`src/rtl/mips_multicycle_ctrl.sv`:
```
// rtl/mips_multicycle_ctrl.sv - multi-cycle MIPS control FSM with memory stall/timeout trap
// Optional MCTRL_PERF_EN adds retired_cnt (retired-instruction counter).
module mips_multicycle_ctrl #(
    parameter int MEM_TIMEOUT = 16,
    parameter int TW          = 8
) (
    input  logic        clk,
    input  logic        reset,
    input  logic [5:0]  opcode,
    input  logic        zero,
    input  logic        mem_ready,
    output logic        pc_write,
    output logic        pc_write_cond,
    output logic        branch_ne,
    output logic        i_or_d,
    output logic        mem_read,
    output logic        mem_write,
    output logic        ir_write,
    output logic        reg_dst,
    output logic        reg_write,
    output logic        mem_to_reg,
    output logic        alu_src_a,
    output logic [1:0]  alu_src_b,
    output logic [1:0]  alu_op,
    output logic [1:0]  pc_source,
    output logic        illegal_op,
    output logic        bus_err,
    output logic [3:0]  state
`ifdef MCTRL_PERF_EN
    ,
    output logic [31:0] retired_cnt
`endif
);

    typedef enum logic [3:0] {
        S_FETCH    = 4'd0,
        S_DECODE   = 4'd1,
        S_MEM_ADDR = 4'd2,
        S_MEM_RD   = 4'd3,
        S_MEM_WB   = 4'd4,
        S_MEM_WR   = 4'd5,
        S_EXEC_R   = 4'd6,
        S_R_WB     = 4'd7,
        S_BRANCH   = 4'd8,
        S_JUMP     = 4'd9,
        S_EXEC_I   = 4'd10,
        S_I_WB     = 4'd11,
        S_TRAP     = 4'd12
    } state_t;

    localparam logic [5:0] OP_R    = 6'b000000;
    localparam logic [5:0] OP_LW   = 6'b100011;
    localparam logic [5:0] OP_SW   = 6'b101011;
    localparam logic [5:0] OP_BEQ  = 6'b000100;
    localparam logic [5:0] OP_BNE  = 6'b000101;
    localparam logic [5:0] OP_J    = 6'b000010;
    localparam logic [5:0] OP_ADDI = 6'b001000;
    localparam logic [5:0] OP_ANDI = 6'b001100;
    localparam logic [5:0] OP_ORI  = 6'b001101;
    localparam logic [5:0] OP_SLTI = 6'b001010;

    state_t          state_q, state_d;
    logic [TW-1:0]   wait_q, wait_d;
    logic            cause_bus_q, cause_bus_d;
    logic            mem_state;
    logic            timeout;
    logic            unused_zero;

    // zero only feeds the datapath branch gate; it is never sampled here
    assign unused_zero = zero;

    assign mem_state = (state_q == S_FETCH) || (state_q == S_MEM_RD) || (state_q == S_MEM_WR);
    assign timeout   = mem_state && !mem_ready && (wait_q == TW'(MEM_TIMEOUT - 1));
    assign state     = state_q;

    always_comb begin
        wait_d = '0;
        if (mem_state && !mem_ready && !timeout) begin
            wait_d = wait_q + 1'b1;
        end
    end

    always_comb begin
        state_d       = state_q;
        cause_bus_d   = cause_bus_q;
        pc_write      = 1'b0;
        pc_write_cond = 1'b0;
        branch_ne     = 1'b0;
        i_or_d        = 1'b0;
        mem_read      = 1'b0;
        mem_write     = 1'b0;
        ir_write      = 1'b0;
        reg_dst       = 1'b0;
        reg_write     = 1'b0;
        mem_to_reg    = 1'b0;
        alu_src_a     = 1'b0;
        alu_src_b     = 2'b00;
        alu_op        = 2'b00;
        pc_source     = 2'b00;
        illegal_op    = 1'b0;
        bus_err       = 1'b0;
        if (!reset) begin
            case (state_q)
                S_FETCH: begin
                    mem_read  = 1'b1;
                    alu_src_b = 2'b01;
                    if (mem_ready) begin
                        ir_write = 1'b1;
                        pc_write = 1'b1;
                        state_d  = S_DECODE;
                    end else if (timeout) begin
                        cause_bus_d = 1'b1;
                        state_d     = S_TRAP;
                    end
                end
                S_DECODE: begin
                    alu_src_b = 2'b11;
                    case (opcode)
                        OP_R:                             state_d = S_EXEC_R;
                        OP_LW, OP_SW:                     state_d = S_MEM_ADDR;
                        OP_BEQ, OP_BNE:                   state_d = S_BRANCH;
                        OP_J:                             state_d = S_JUMP;
                        OP_ADDI, OP_ANDI, OP_ORI, OP_SLTI: state_d = S_EXEC_I;
                        default: begin
                            cause_bus_d = 1'b0;
                            state_d     = S_TRAP;
                        end
                    endcase
                end
                S_MEM_ADDR: begin
                    alu_src_a = 1'b1;
                    alu_src_b = 2'b10;
                    state_d   = (opcode == OP_SW) ? S_MEM_WR : S_MEM_RD;
                end
                S_MEM_RD: begin
                    mem_read = 1'b1;
                    i_or_d   = 1'b1;
                    if (mem_ready) begin
                        state_d = S_MEM_WB;
                    end else if (timeout) begin
                        cause_bus_d = 1'b1;
                        state_d     = S_TRAP;
                    end
                end
                S_MEM_WB: begin
                    reg_write  = 1'b1;
                    mem_to_reg = 1'b1;
                    state_d    = S_FETCH;
                end
                S_MEM_WR: begin
                    mem_write = 1'b1;
                    i_or_d    = 1'b1;
                    if (mem_ready) begin
                        state_d = S_FETCH;
                    end else if (timeout) begin
                        cause_bus_d = 1'b1;
                        state_d     = S_TRAP;
                    end
                end
                S_EXEC_R: begin
                    alu_src_a = 1'b1;
                    alu_op    = 2'b10;
                    state_d   = S_R_WB;
                end
                S_R_WB: begin
                    reg_write = 1'b1;
                    reg_dst   = 1'b1;
                    state_d   = S_FETCH;
                end
                S_EXEC_I: begin
                    alu_src_a = 1'b1;
                    alu_src_b = 2'b10;
                    alu_op    = 2'b11;
                    state_d   = S_I_WB;
                end
                S_I_WB: begin
                    reg_write = 1'b1;
                    state_d   = S_FETCH;
                end
                S_BRANCH: begin
                    alu_src_a     = 1'b1;
                    alu_op        = 2'b01;
                    pc_write_cond = 1'b1;
                    pc_source     = 2'b01;
                    branch_ne     = (opcode == OP_BNE);
                    state_d       = S_FETCH;
                end
                S_JUMP: begin
                    pc_write  = 1'b1;
                    pc_source = 2'b10;
                    state_d   = S_FETCH;
                end
                S_TRAP: begin
                    pc_write   = 1'b1;
                    pc_source  = 2'b11;
                    illegal_op = !cause_bus_q;
                    bus_err    = cause_bus_q;
                    state_d    = S_FETCH;
                end
                default: state_d = S_FETCH;
            endcase
        end
    end

    always_ff @(posedge clk or posedge reset) begin
        if (reset) begin
            state_q     <= S_FETCH;
            wait_q      <= '0;
            cause_bus_q <= 1'b0;
        end else begin
            state_q     <= state_d;
            wait_q      <= wait_d;
            cause_bus_q <= cause_bus_d;
        end
    end

`ifdef MCTRL_PERF_EN
    logic        retire;
    logic [31:0] retired_q;

    // TRAP exits and stray encodings return to FETCH without retiring
    assign retire = (state_d == S_FETCH) &&
                    ((state_q == S_MEM_WB) || (state_q == S_MEM_WR) || (state_q == S_R_WB) ||
                     (state_q == S_I_WB) || (state_q == S_BRANCH) || (state_q == S_JUMP));

    always_ff @(posedge clk or posedge reset) begin
        if (reset) begin
            retired_q <= '0;
        end else if (retire) begin
            retired_q <= retired_q + 32'd1;
        end
    end

    assign retired_cnt = retired_q;
`endif

endmodule

```
`config.mk`:
```
export PLATFORM = asap7
export DESIGN_NAME = mips_multicycle_ctrl
export DESIGN_NICKNAME = d
export VERILOG_FILES = /design/src/rtl/mips_multicycle_ctrl.sv
export SDC_FILE = /design/constraint.sdc
export NUM_CORES = 1
export LEC_CHECK = 0
export BUFFER_PORTS_ARGS = -buffer_cell BUFx4_ASAP7_75t_R
export CORE_MARGIN = 0.75
export CORE_UTILIZATION = 54
export CORNER = WC
export CTS_CLUSTER_SIZE = 28
export DETAILED_ROUTE_END_ITERATION = 16
export PLACE_DENSITY = 0.8
export SETUP_SLACK_MARGIN = 15.0
export SKIP_CTS_REPAIR_TIMING = 1
export SYNTH_ARGS = -nofsm -noshare
export SYNTH_HDL_FRONTEND = slang
export SYNTH_SLANG_ARGS = --single-unit
```
`constraint.sdc`:
```
# times in ps, capacitances in fF
create_clock -name clk -period 500 [get_ports clk]
set_clock_uncertainty 20 [all_clocks]
set_input_delay 50 -clock clk [delete_from_list [all_inputs] [get_ports clk]]
set_output_delay 50 -clock clk [all_outputs]
set_load 5 [all_outputs]
```
==> results.ini, run 1 <==
[critical_path]
r2r_start=wait_q[0]
cp_cell_sequence=BUFx2 > AND2x2 > AND4x1 > OR2x2 > BUFx4
cp_slowest_stage_delay_ps=122
critPathKind=reg -> out
crit_fanout=7
cp.required_ps=430
worstReg2RegEnd=wait_q[7]
path_buf_inv=2
reg2reg_depth=5
path_delay_family=simple AND/OR/NAND/NOR gates
arrival_ps=408
start_kind=flop
r2r_slack_ps=51
endpoint_kind=primary output
slowest_stage=DFFASRHQNx1

[grt]
grt_pass1_wl_um=622
grt_max_degree=11
grt_pass1_vias=1477
overflow=0
grt_usage_pct=9.232

[power]
clkPwrFrac_pct=7.7
p_switching_uw=82.85
combPwrFrac_pct=73.8
sw_frac_of_total_pct=46.52
p_leak_uw=0.2951
seqPwrFrac_pct=18.4
p_per_area_nw_per_um2=7875
ir_worst_vdd_uv=6847
intPower_uw=94.94

[finish]
nets=202
area_delta_synth_final_pct=30.99
diodes=0
drive_gt1_share_pct=46.07
fillerInstances=167
final_cells=231

[cts]
clk_pin_slew_ps=37
numClockSinks=13
clock_latency_ps=61
cts_buffers=3
clock-root-buffer=BUFx2
clockBufferDepth=2
h-tree-depth=1
cts_tree=done

[die]
die-area_um2=51.18
ios=33
num_rows=20
coreArea_um2=30.33
fp.dieW_um=7.154
initial_core_util_pct=56.92
fp.dieH_um=7.154

[worst_hold_path]
min_path_type=in -> reg
holdCritStartpoint=mem_ready
hold_end=wait_q[4]
whs_path_depth=3

[synth]
syn_area_um2=17.26
yosysTopAreaCell=DFFASRHQNx1
avgSynthCellArea_um2=0.1216
ys_seq_area_share_pct=28.55
synth.distinct_cells=29
synth_most_common_cell=AND3x1
yosys_register_bits=13
synth_top_area_share_pct=28.55
ys.flop_type=DFFASRHQNx1
synth.area.top_cells=DFFASRHQNx1, AND3x1, AND2x2
synth_commonest_cells=AND3x1, AND2x2, DFFASRHQNx1
postSynthCellCount=142
async_reset_ff_share_pct=100.0
yosysWarnings=1

[sta]
fmax_mhz=2092
tightest_slew_ps=93.88
slew_violations=0
period_share_pct=95.61
slew_headroom_pct=70.66
setup_ws_ps=21.93
rsz0062_at_grt=yes
fin_crit_ps=478.1
hold_viol=0
setup_viol=0

[job]
drv_cap=0

[route]
avgRoutedWirePerCell_um=1.563
first_pass_iters=3
drt-m2-wl_um=126
drc=0
wl_m4_um=35
m3_length_um=187
drtIter0Drc=7
routed_wl_um=361
via_per_inst=6.567
ant_nets=0
dr_total_vias=1517

[placement]
gp_congestion=0.5059
pre_cts_slack_ps=59.26
dp_hpwl_um=281.8
port_buffers=31
placedCellCount=220

[run_status]
status=finished, final reports clean

[worst max-delay path by stage]
stage	start	endpoint	slack [ps]	cells past startpoint
after floorplan	state[0]	branch_ne	45	5
after global placement	wait_q[0]	cause_bus_q	63	5
after detailed placement	wait_q[0]	cause_bus_q	59	5
after CTS	state[3]	branch_ne	-2	5
after global routing	state[3]	branch_ne	6	5
final	state[0]	pc_write	22	5
[stage by stage]
| stage | setup TNS, ps | hold slack (ps) | total power [µW] | util [%] | instance area, µm² |
|---|---|---|---|---|---|
| final | 0 | 19.85 | 178.1 | 74.57 | 22.61 |
| after detailed placement | 0 | 71.51 | 157.8 | 71.63 | 21.72 |
| after CTS | -1.937 | -1.277 | 171.9 | 72.60 | 22.02 |
| after floorplan | 0 | 43.50 | 131.2 | - | 17.79 |
| after global routing | 0 | 17.99 | 185.6 | 74.57 | 22.61 |
| after global placement | 0 | 69.40 | 157.1 | 71.63 | 21.72 |
[registers in the layout (all words and copies together) (netlist names)]
name         count
cause_bus_q      1
state            4
wait_q           8
[power by group through the flow]
stage	clock network, µW	registers, µW	logic (µW)
6_report	13.8	32.8	131
4_1_cts	14.1	36.1	122
3_3_place_gp	0	36.3	121
2_1_floorplan	0	30.3	101
5_1_grt	14.8	33.2	138
3_5_place_dp	0	36.6	121
[tightest hold or removal path, cell delays in order]
cell and delay (ps):
BUFx4 32, INVx1 19, AND3x1 26
[routing by layer]
metal  track usage (%)  vias up  share of wire (%)
M1                   -      581                  -
M2               20.32      803                 35
M3               19.64      111                 52
M4               3.247       22                9.7
M5               1.550        0                2.8
M6                   0        0                  0
M7                   0        -                  0
[logic make-up (layout without fill, tap and decap cells)]
kind of cell,count (synthesis),after routing,synth area share [%]
xor gates and xnor gates,6,6,5.574
and+or+nand+nor,66,66,34.71
buffers and inverters,23,60,8.024
adders and majority gates,1,1,0.7601
other,1,13,0.2534
AOI/OAI and AO/OA,32,32,22.13
DFF,13,13,28.55
[layout make-up]
cell class | instances | area (µm²) | area share (%)
sequential | 13 | 4.928 | 21.79
tie | 13 | 0.5686 | 2.515
inverter | 11 | 0.4811 | 2.128
timing repair buffer | 45 | 4.257 | 18.83
clock buffer | 4 | 0.2916 | 1.289
multi-input combinational | 105 | 10.92 | 48.29
tap | 40 | 1.166 | 5.158
[placed cells by master (no fill, tap or decap), types with 2 or more instances in the layout]
| master | synthesis | final |
|---|---|---|
| BUFx2 | 10 | 17 |
| OAI21x1 | 6 | 6 |
| NAND2x1 | 5 | 5 |
| BUFx4 | 0 | 31 |
| XOR2x2 | 5 | 5 |
| AND2x2 | 14 | 14 |
| AOI22x1 | 3 | 3 |
| AND3x1 | 18 | 17 |
| AND4x1 | 5 | 5 |
| AO22x1 | 2 | 2 |
| OA211x2 | 5 | 5 |
| OR2x2 | 5 | 5 |
| OA22x2 | 2 | 2 |
| OR3x1 | 7 | 7 |
| OR4x1 | 3 | 3 |
| INVx1 | 11 | 11 |
| TIEHIx1 | 1 | 13 |
| DFFASRHQNx1 | 13 | 13 |
| OA21x2 | 4 | 4 |
| NOR2x1 | 7 | 7 |
| AO21x1 | 6 | 6 |
Power figures use the tool's default switching activity.
==> inputs of run 2 (changes only) <==
--- a/config.mk
+++ b/config.mk
@@ -5,9 +5,10 @@
 export SDC_FILE = /design/constraint.sdc
 export NUM_CORES = 1
 export LEC_CHECK = 0
+export ABC_AREA = 1
 export BUFFER_PORTS_ARGS = -buffer_cell BUFx4_ASAP7_75t_R
 export CORE_MARGIN = 0.75
-export CORE_UTILIZATION = 54
+export CORE_UTILIZATION = 55
 export CORNER = WC
 export CTS_CLUSTER_SIZE = 28
 export DETAILED_ROUTE_END_ITERATION = 16
==> run 2 against run 1 <==
  * Worst hold slack worse by 15 ps
  * Sequential share of layout area shrank 2.3 points
  * Count of clock-buffer cells in the layout is the same
  * Largest power group unchanged
  * Critical endpoint unchanged
  * Critical path type unchanged
  * Area after synthesis grew 13%
  * Flip-flop and latch count unchanged
  * Cell count grew 15%
  * Die area up 8.9%
  * Global-route usage down 0.67 points
  * Synthesized cell count rose by 20%
  * Power shrank 12%
==> results.ini, run 2 <==
[die]
die-area_um2=55.71
initial_core_util_pct=58.09
fp.dieH_um=7.464
fp.dieW_um=7.464
ios=33
num_rows=21
coreArea_um2=33.68

[worst_hold_path]
min_path_type=in -> reg
holdCritStartpoint=reset

[synth]
yosysWarnings=1
avgSynthCellArea_um2=0.1151
synth_most_common_cell=INVx1
ys_seq_area_share_pct=25.19
synth.distinct_cells=30
syn_area_um2=19.57
ys.flop_type=DFFASRHQNx1
synth_commonest_cells=INVx1, NOR2x1, NAND2x1
synth.area.top_cells=DFFASRHQNx1, NOR2x1, NAND2x1
yosys_register_bits=13
yosysTopAreaCell=DFFASRHQNx1
postSynthCellCount=170
async_reset_ff_share_pct=100.0
synth_top_area_share_pct=25.19

[finish]
largest_reg_flops=8
drive_gt1_share_pct=36.32
area_delta_synth_final_pct=29.36
regMostFlops=wait_q
layout_commonest_cell=BUFx4
final_cells=265
diodes=0
final_cell_mix=BUFx4, INVx1, NOR2x1
nets=234
fin_area_um2=25.31
fillerInstances=192

[route]
drtIter0Drc=25
dr_total_vias=1543
avgRoutedWirePerCell_um=1.377
drc=0
first_pass_iters=2
drt-m2-wl_um=129
ant_nets=0
wl_m4_um=24
routed_wl_um=365
via_per_inst=5.823
m3_length_um=200

[sta]
fin_crit_ps=472.5
hold_viol=0
period_share_pct=94.51
slew_headroom_pct=72.82
whs_ps=5.073
slew_violations=0
setup_viol=0
fmax_mhz=2116
rsz0062_at_grt=no
tightest_slew_ps=86.99

[critical_path]
slowest_stage=DFFASRHQNx1
critPathKind=reg -> out
cp_slowest_stage_delay_ps=111
endpoint_kind=primary output
cp.required_ps=430
critical_path.startpoint=state[1]
cp_cell_sequence=BUFx3 > AND2x4 > AND3x2 > AO21x2 > OR2x2 > BUFx4
r2r_start=state[1]
arrival_ps=403
crit_fanout=5
start_kind=flop

[power]
p_leak_uw=0.3134
p_total_uw=157.3
ir_worst_vdd_uv=2082
p_per_area_nw_per_um2=6215

[grt]
grt_usage_pct=8.565
overflow=0
grt_pass1_vias=1499
grt_max_degree=15
grt_pass1_wl_um=626

[cts]
cts_buffers=3
clockBufferDepth=2
clk_pin_slew_ps=36
clock-root-buffer=BUFx2
clock_latency_ps=62
h-tree-depth=1
cts_tree=done
numClockSinks=13

[placement]
post_dp_cell_area_um2=24.19
placedCellCount=253
gp_congestion=0.5061
dp_hpwl_um=304.4
port_buffers=31

[job]
drv_cap=0

[run_status]
status=finished, final reports clean

[run 2: metrics by stage]
| step | TNS, ps | util, % | worst slack, ps |
|---|---|---|---|
| after floorplan | 0 | - | 53.19 |
| after global placement | 0 | 71.82 | 63.33 |
| after detailed placement | 0 | 71.82 | 59.39 |
| after CTS | -28.51 | 72.68 | -14.99 |
| after global routing | 0 | 75.15 | 14.70 |
| final | 0 | 75.15 | 27.46 |
[run 2: logic make-up after synthesis]
group	share of synthesized area, %
and+or+nand+nor	43.14
DFF	25.19
other	0.2235
buffers and inverters	10.66
AOI/OAI and AO/OA	20.79
[run 2: layer usage]
metal | track usage [%] | part of all wire (%)
M6 | 0 | 0
M3 | 19.80 | 55
M4 | 1.988 | 6.6
M5 | 2.255 | 2.7
M2 | 17.26 | 35
M7 | 0 | 0
[run 2: critical path, delay by kind of cell (launching register included)]
kind | cells | cell delay [ps]
compound gates | 1 | 40
buf+inv | 2 | 90
flops | 1 | 111
simple gates | 3 | 99
[run 2: where the power goes]
part | internal, µW | switching, µW
logic | 46.5 | 69.5
registers | 23.6 | 3.35
clock network | 6.30 | 7.63
total | 76.5 | 80.5
[run 2: final timing paths]
path | endpoint | slack, ps | cells past startpoint
worst max-delay path | pc_write | 27 | 6
worst min-delay path | state[1] | 5 | 2
worst max register to register | wait_q[6] | 52 | 8
worst min register to register | cause_bus_q | 84 | 3
max in group asynchronous | wait_q[6] | 347 | 3
min in group asynchronous | cause_bus_q | 65 | 3
[run 2: cell type report]
type                       count  area, µm²  share of cell area [%]
clock buffer                   4     0.2916                   1.152
tap                           42      1.225                   4.839
tie                           13     0.5686                   2.247
sequential                    13      4.928                   19.47
timing repair buffer          44      4.287                   16.94
multi-input combinational    119      12.58                   49.71
inverter                      30      1.429                   5.645
==> inputs of run 3 (changes only) <==
--- a/config.mk
+++ b/config.mk
@@ -5,14 +5,14 @@
 export SDC_FILE = /design/constraint.sdc
 export NUM_CORES = 1
 export LEC_CHECK = 0
-export ABC_AREA = 1
 export BUFFER_PORTS_ARGS = -buffer_cell BUFx4_ASAP7_75t_R
+export CAP_MARGIN = 10
 export CORE_MARGIN = 0.75
 export CORE_UTILIZATION = 55
 export CORNER = WC
 export CTS_CLUSTER_SIZE = 28
 export DETAILED_ROUTE_END_ITERATION = 16
-export PLACE_DENSITY = 0.8
+export PLACE_DENSITY = 0.81
 export SETUP_SLACK_MARGIN = 15.0
 export SKIP_CTS_REPAIR_TIMING = 1
 export SYNTH_ARGS = -nofsm -noshare
==> constraint.sdc (replaced) <==
# times in ps, capacitances in fF
create_clock -name clk -period 595 [get_ports clk]
set_clock_uncertainty 20 [all_clocks]
set_input_delay 59.5 -clock clk [delete_from_list [all_inputs] [get_ports clk]]
set_output_delay 59.5 -clock clk [all_outputs]
set_load 5 [all_outputs]
==> run 3 against run 2 <==
  * Design area decreased by 14%
  * First-iteration DRC count rose by 40%
  * Clock power decreased by 19%
  * Global-route usage grew 0.34 points
  * Count of clock-buffer cells in the layout unchanged
  * Non-clock buffer count is 9 lower
  * Via count decreased by 6.7%
  * Critical path depth down 1
  * Sequential share of layout area rose by 3.1 points
  * Critical path type unchanged
  * Power down 9.6%
==> results.ini, run 3 (synthesis results as in run 1) <==
[route]
first_pass_iters=4
drt-m2-wl_um=128
routed_wl_um=336
wl_m4_um=30
m3_length_um=164
dr_total_vias=1439
drtIter0Drc=35
drc=0
via_per_inst=6.511
avgRoutedWirePerCell_um=1.520
ant_nets=0

[sta]
fmax_mhz=1940
tightest_slew_ps=142.2
slew_headroom_pct=55.56
fin_crit_ps=515.5
period_share_pct=86.63
hold_viol=0
setup_viol=0
setup_tns_ps=0
rsz0062_at_grt=no
slew_violations=0

[finish]
layout_commonest_cell=BUFx4
diodes=0
area_delta_synth_final_pct=26.26
final_cells=221
regMostFlops=wait_q
largest_reg_flops=8
final_cell_mix=BUFx4, AND3x1, AND2x2
nets=192
drive_gt1_share_pct=42.54

[critical_path]
crit_fanout=10
reg2reg_depth=5
endpoint_kind=primary output
arrival_ps=436
r2r_start=wait_q[0]
critPathKind=reg -> out
cp.required_ps=516
start_kind=flop
worstReg2RegEnd=cause_bus_q
critical_path.startpoint=state[3]
crit_end=branch_ne
r2r_slack_ps=146

[job]
drv_cap=0

[die]
initial_core_util_pct=57.48
num_rows=20
fp.dieW_um=7.102
fp.dieH_um=7.102
coreArea_um2=30.03
die-area_um2=50.44
ios=33

[worst_hold_path]
min_path_type=in -> reg
whs_path_depth=2

[placement]
port_buffers=31
gp_congestion=0.4830
placedCellCount=217
dp_hpwl_um=273.8

[cts]
clock-root-buffer=BUFx2
cts_buffers=3
numClockSinks=13
clockBufferDepth=2
clk_pin_slew_ps=33
cts_tree=done
clock_latency_ps=60
h-tree-depth=1

[grt]
grt_pass1_wl_um=587
overflow=0
grt_max_degree=14
grt_pass1_vias=1365
grt_usage_pct=8.902

[power]
ir_worst_vdd_uv=4328
p_leak_uw=0.2801
p_per_area_nw_per_um2=6522

[run_status]
status=finished, final reports clean

[run 3: cell types whose count changed in the layout (fill, tap and decap cells not counted), sizes merged, moves of 5 or more]
cell | previous run | this run
AND4 | 0 | 5
AOI21 | 11 | 0
NOR2 | 24 | 7
XOR2 | 0 | 5
NAND2 | 24 | 5
INV | 30 | 11
BUF | 48 | 39
AND3 | 13 | 18
[run 3: layout make-up]
type	count	area, µm²
Fill cell	174	8.238
Sequential cell	13	4.928
Tap cell	40	1.166
Clock buffer	4	0.2916
Tie cell	13	0.5686
Multi-Input combinational cell	105	10.91
Inverter	11	0.4811
Timing Repair Buffer	35	3.455
[run 3: per-layer routing]
| metal | part of all wire, % | vias up | track usage [%] |
|---|---|---|---|
| M1 | - | 561 | - |
| M2 | 38 | 755 | 21.59 |
| M3 | 49 | 98 | 16.44 |
| M4 | 8.9 | 25 | 2.941 |
| M5 | 3.9 | 0 | 2.783 |
| M6 | 0 | 0 | 0 |
| M7 | 0 | - | 0 |
[run 3: critical path: stages, from the launching register on]
cell and delay, ps:
DFFASRHQNx1 144, NOR2x1 40, AND3x1 59, AND2x2 41
AND4x1 45, BUFx4 44
[run 3: metrics by stage]
| stage | hold WS (ps) | setup WS, ps | power [µW] | utilization (%) | area, µm² |
|---|---|---|---|---|---|
| floorplan | 53.00 | 131.0 | 110.3 | - | 17.79 |
| global placement | 78.84 | 155.1 | 130.3 | 71.60 | 21.51 |
| detailed placement | 79.84 | 152.8 | 131.4 | 71.60 | 21.51 |
| CTS | 8.797 | 80.39 | 142.7 | 72.57 | 21.80 |
| global route | 7.455 | 66.78 | 148.3 | 72.57 | 21.80 |
| finish | 10.48 | 79.53 | 142.2 | 72.57 | 21.80 |
[run 3: how the worst min path moves through the flow]
stage | start | to
after floorplan | mem_ready | wait_q[4]
after global placement | reset | state[0]
after detailed placement | reset | state[0]
after CTS | reset | state[0]
after global routing | reset | state[0]
final | reset | state[0]
[run 3: power breakdown]
group          leakage, µW  internal, µW  switching, µW
Clock              0.00377          5.29           5.95
Combinational        0.250          47.7           54.4
Sequential          0.0259          21.6           6.89
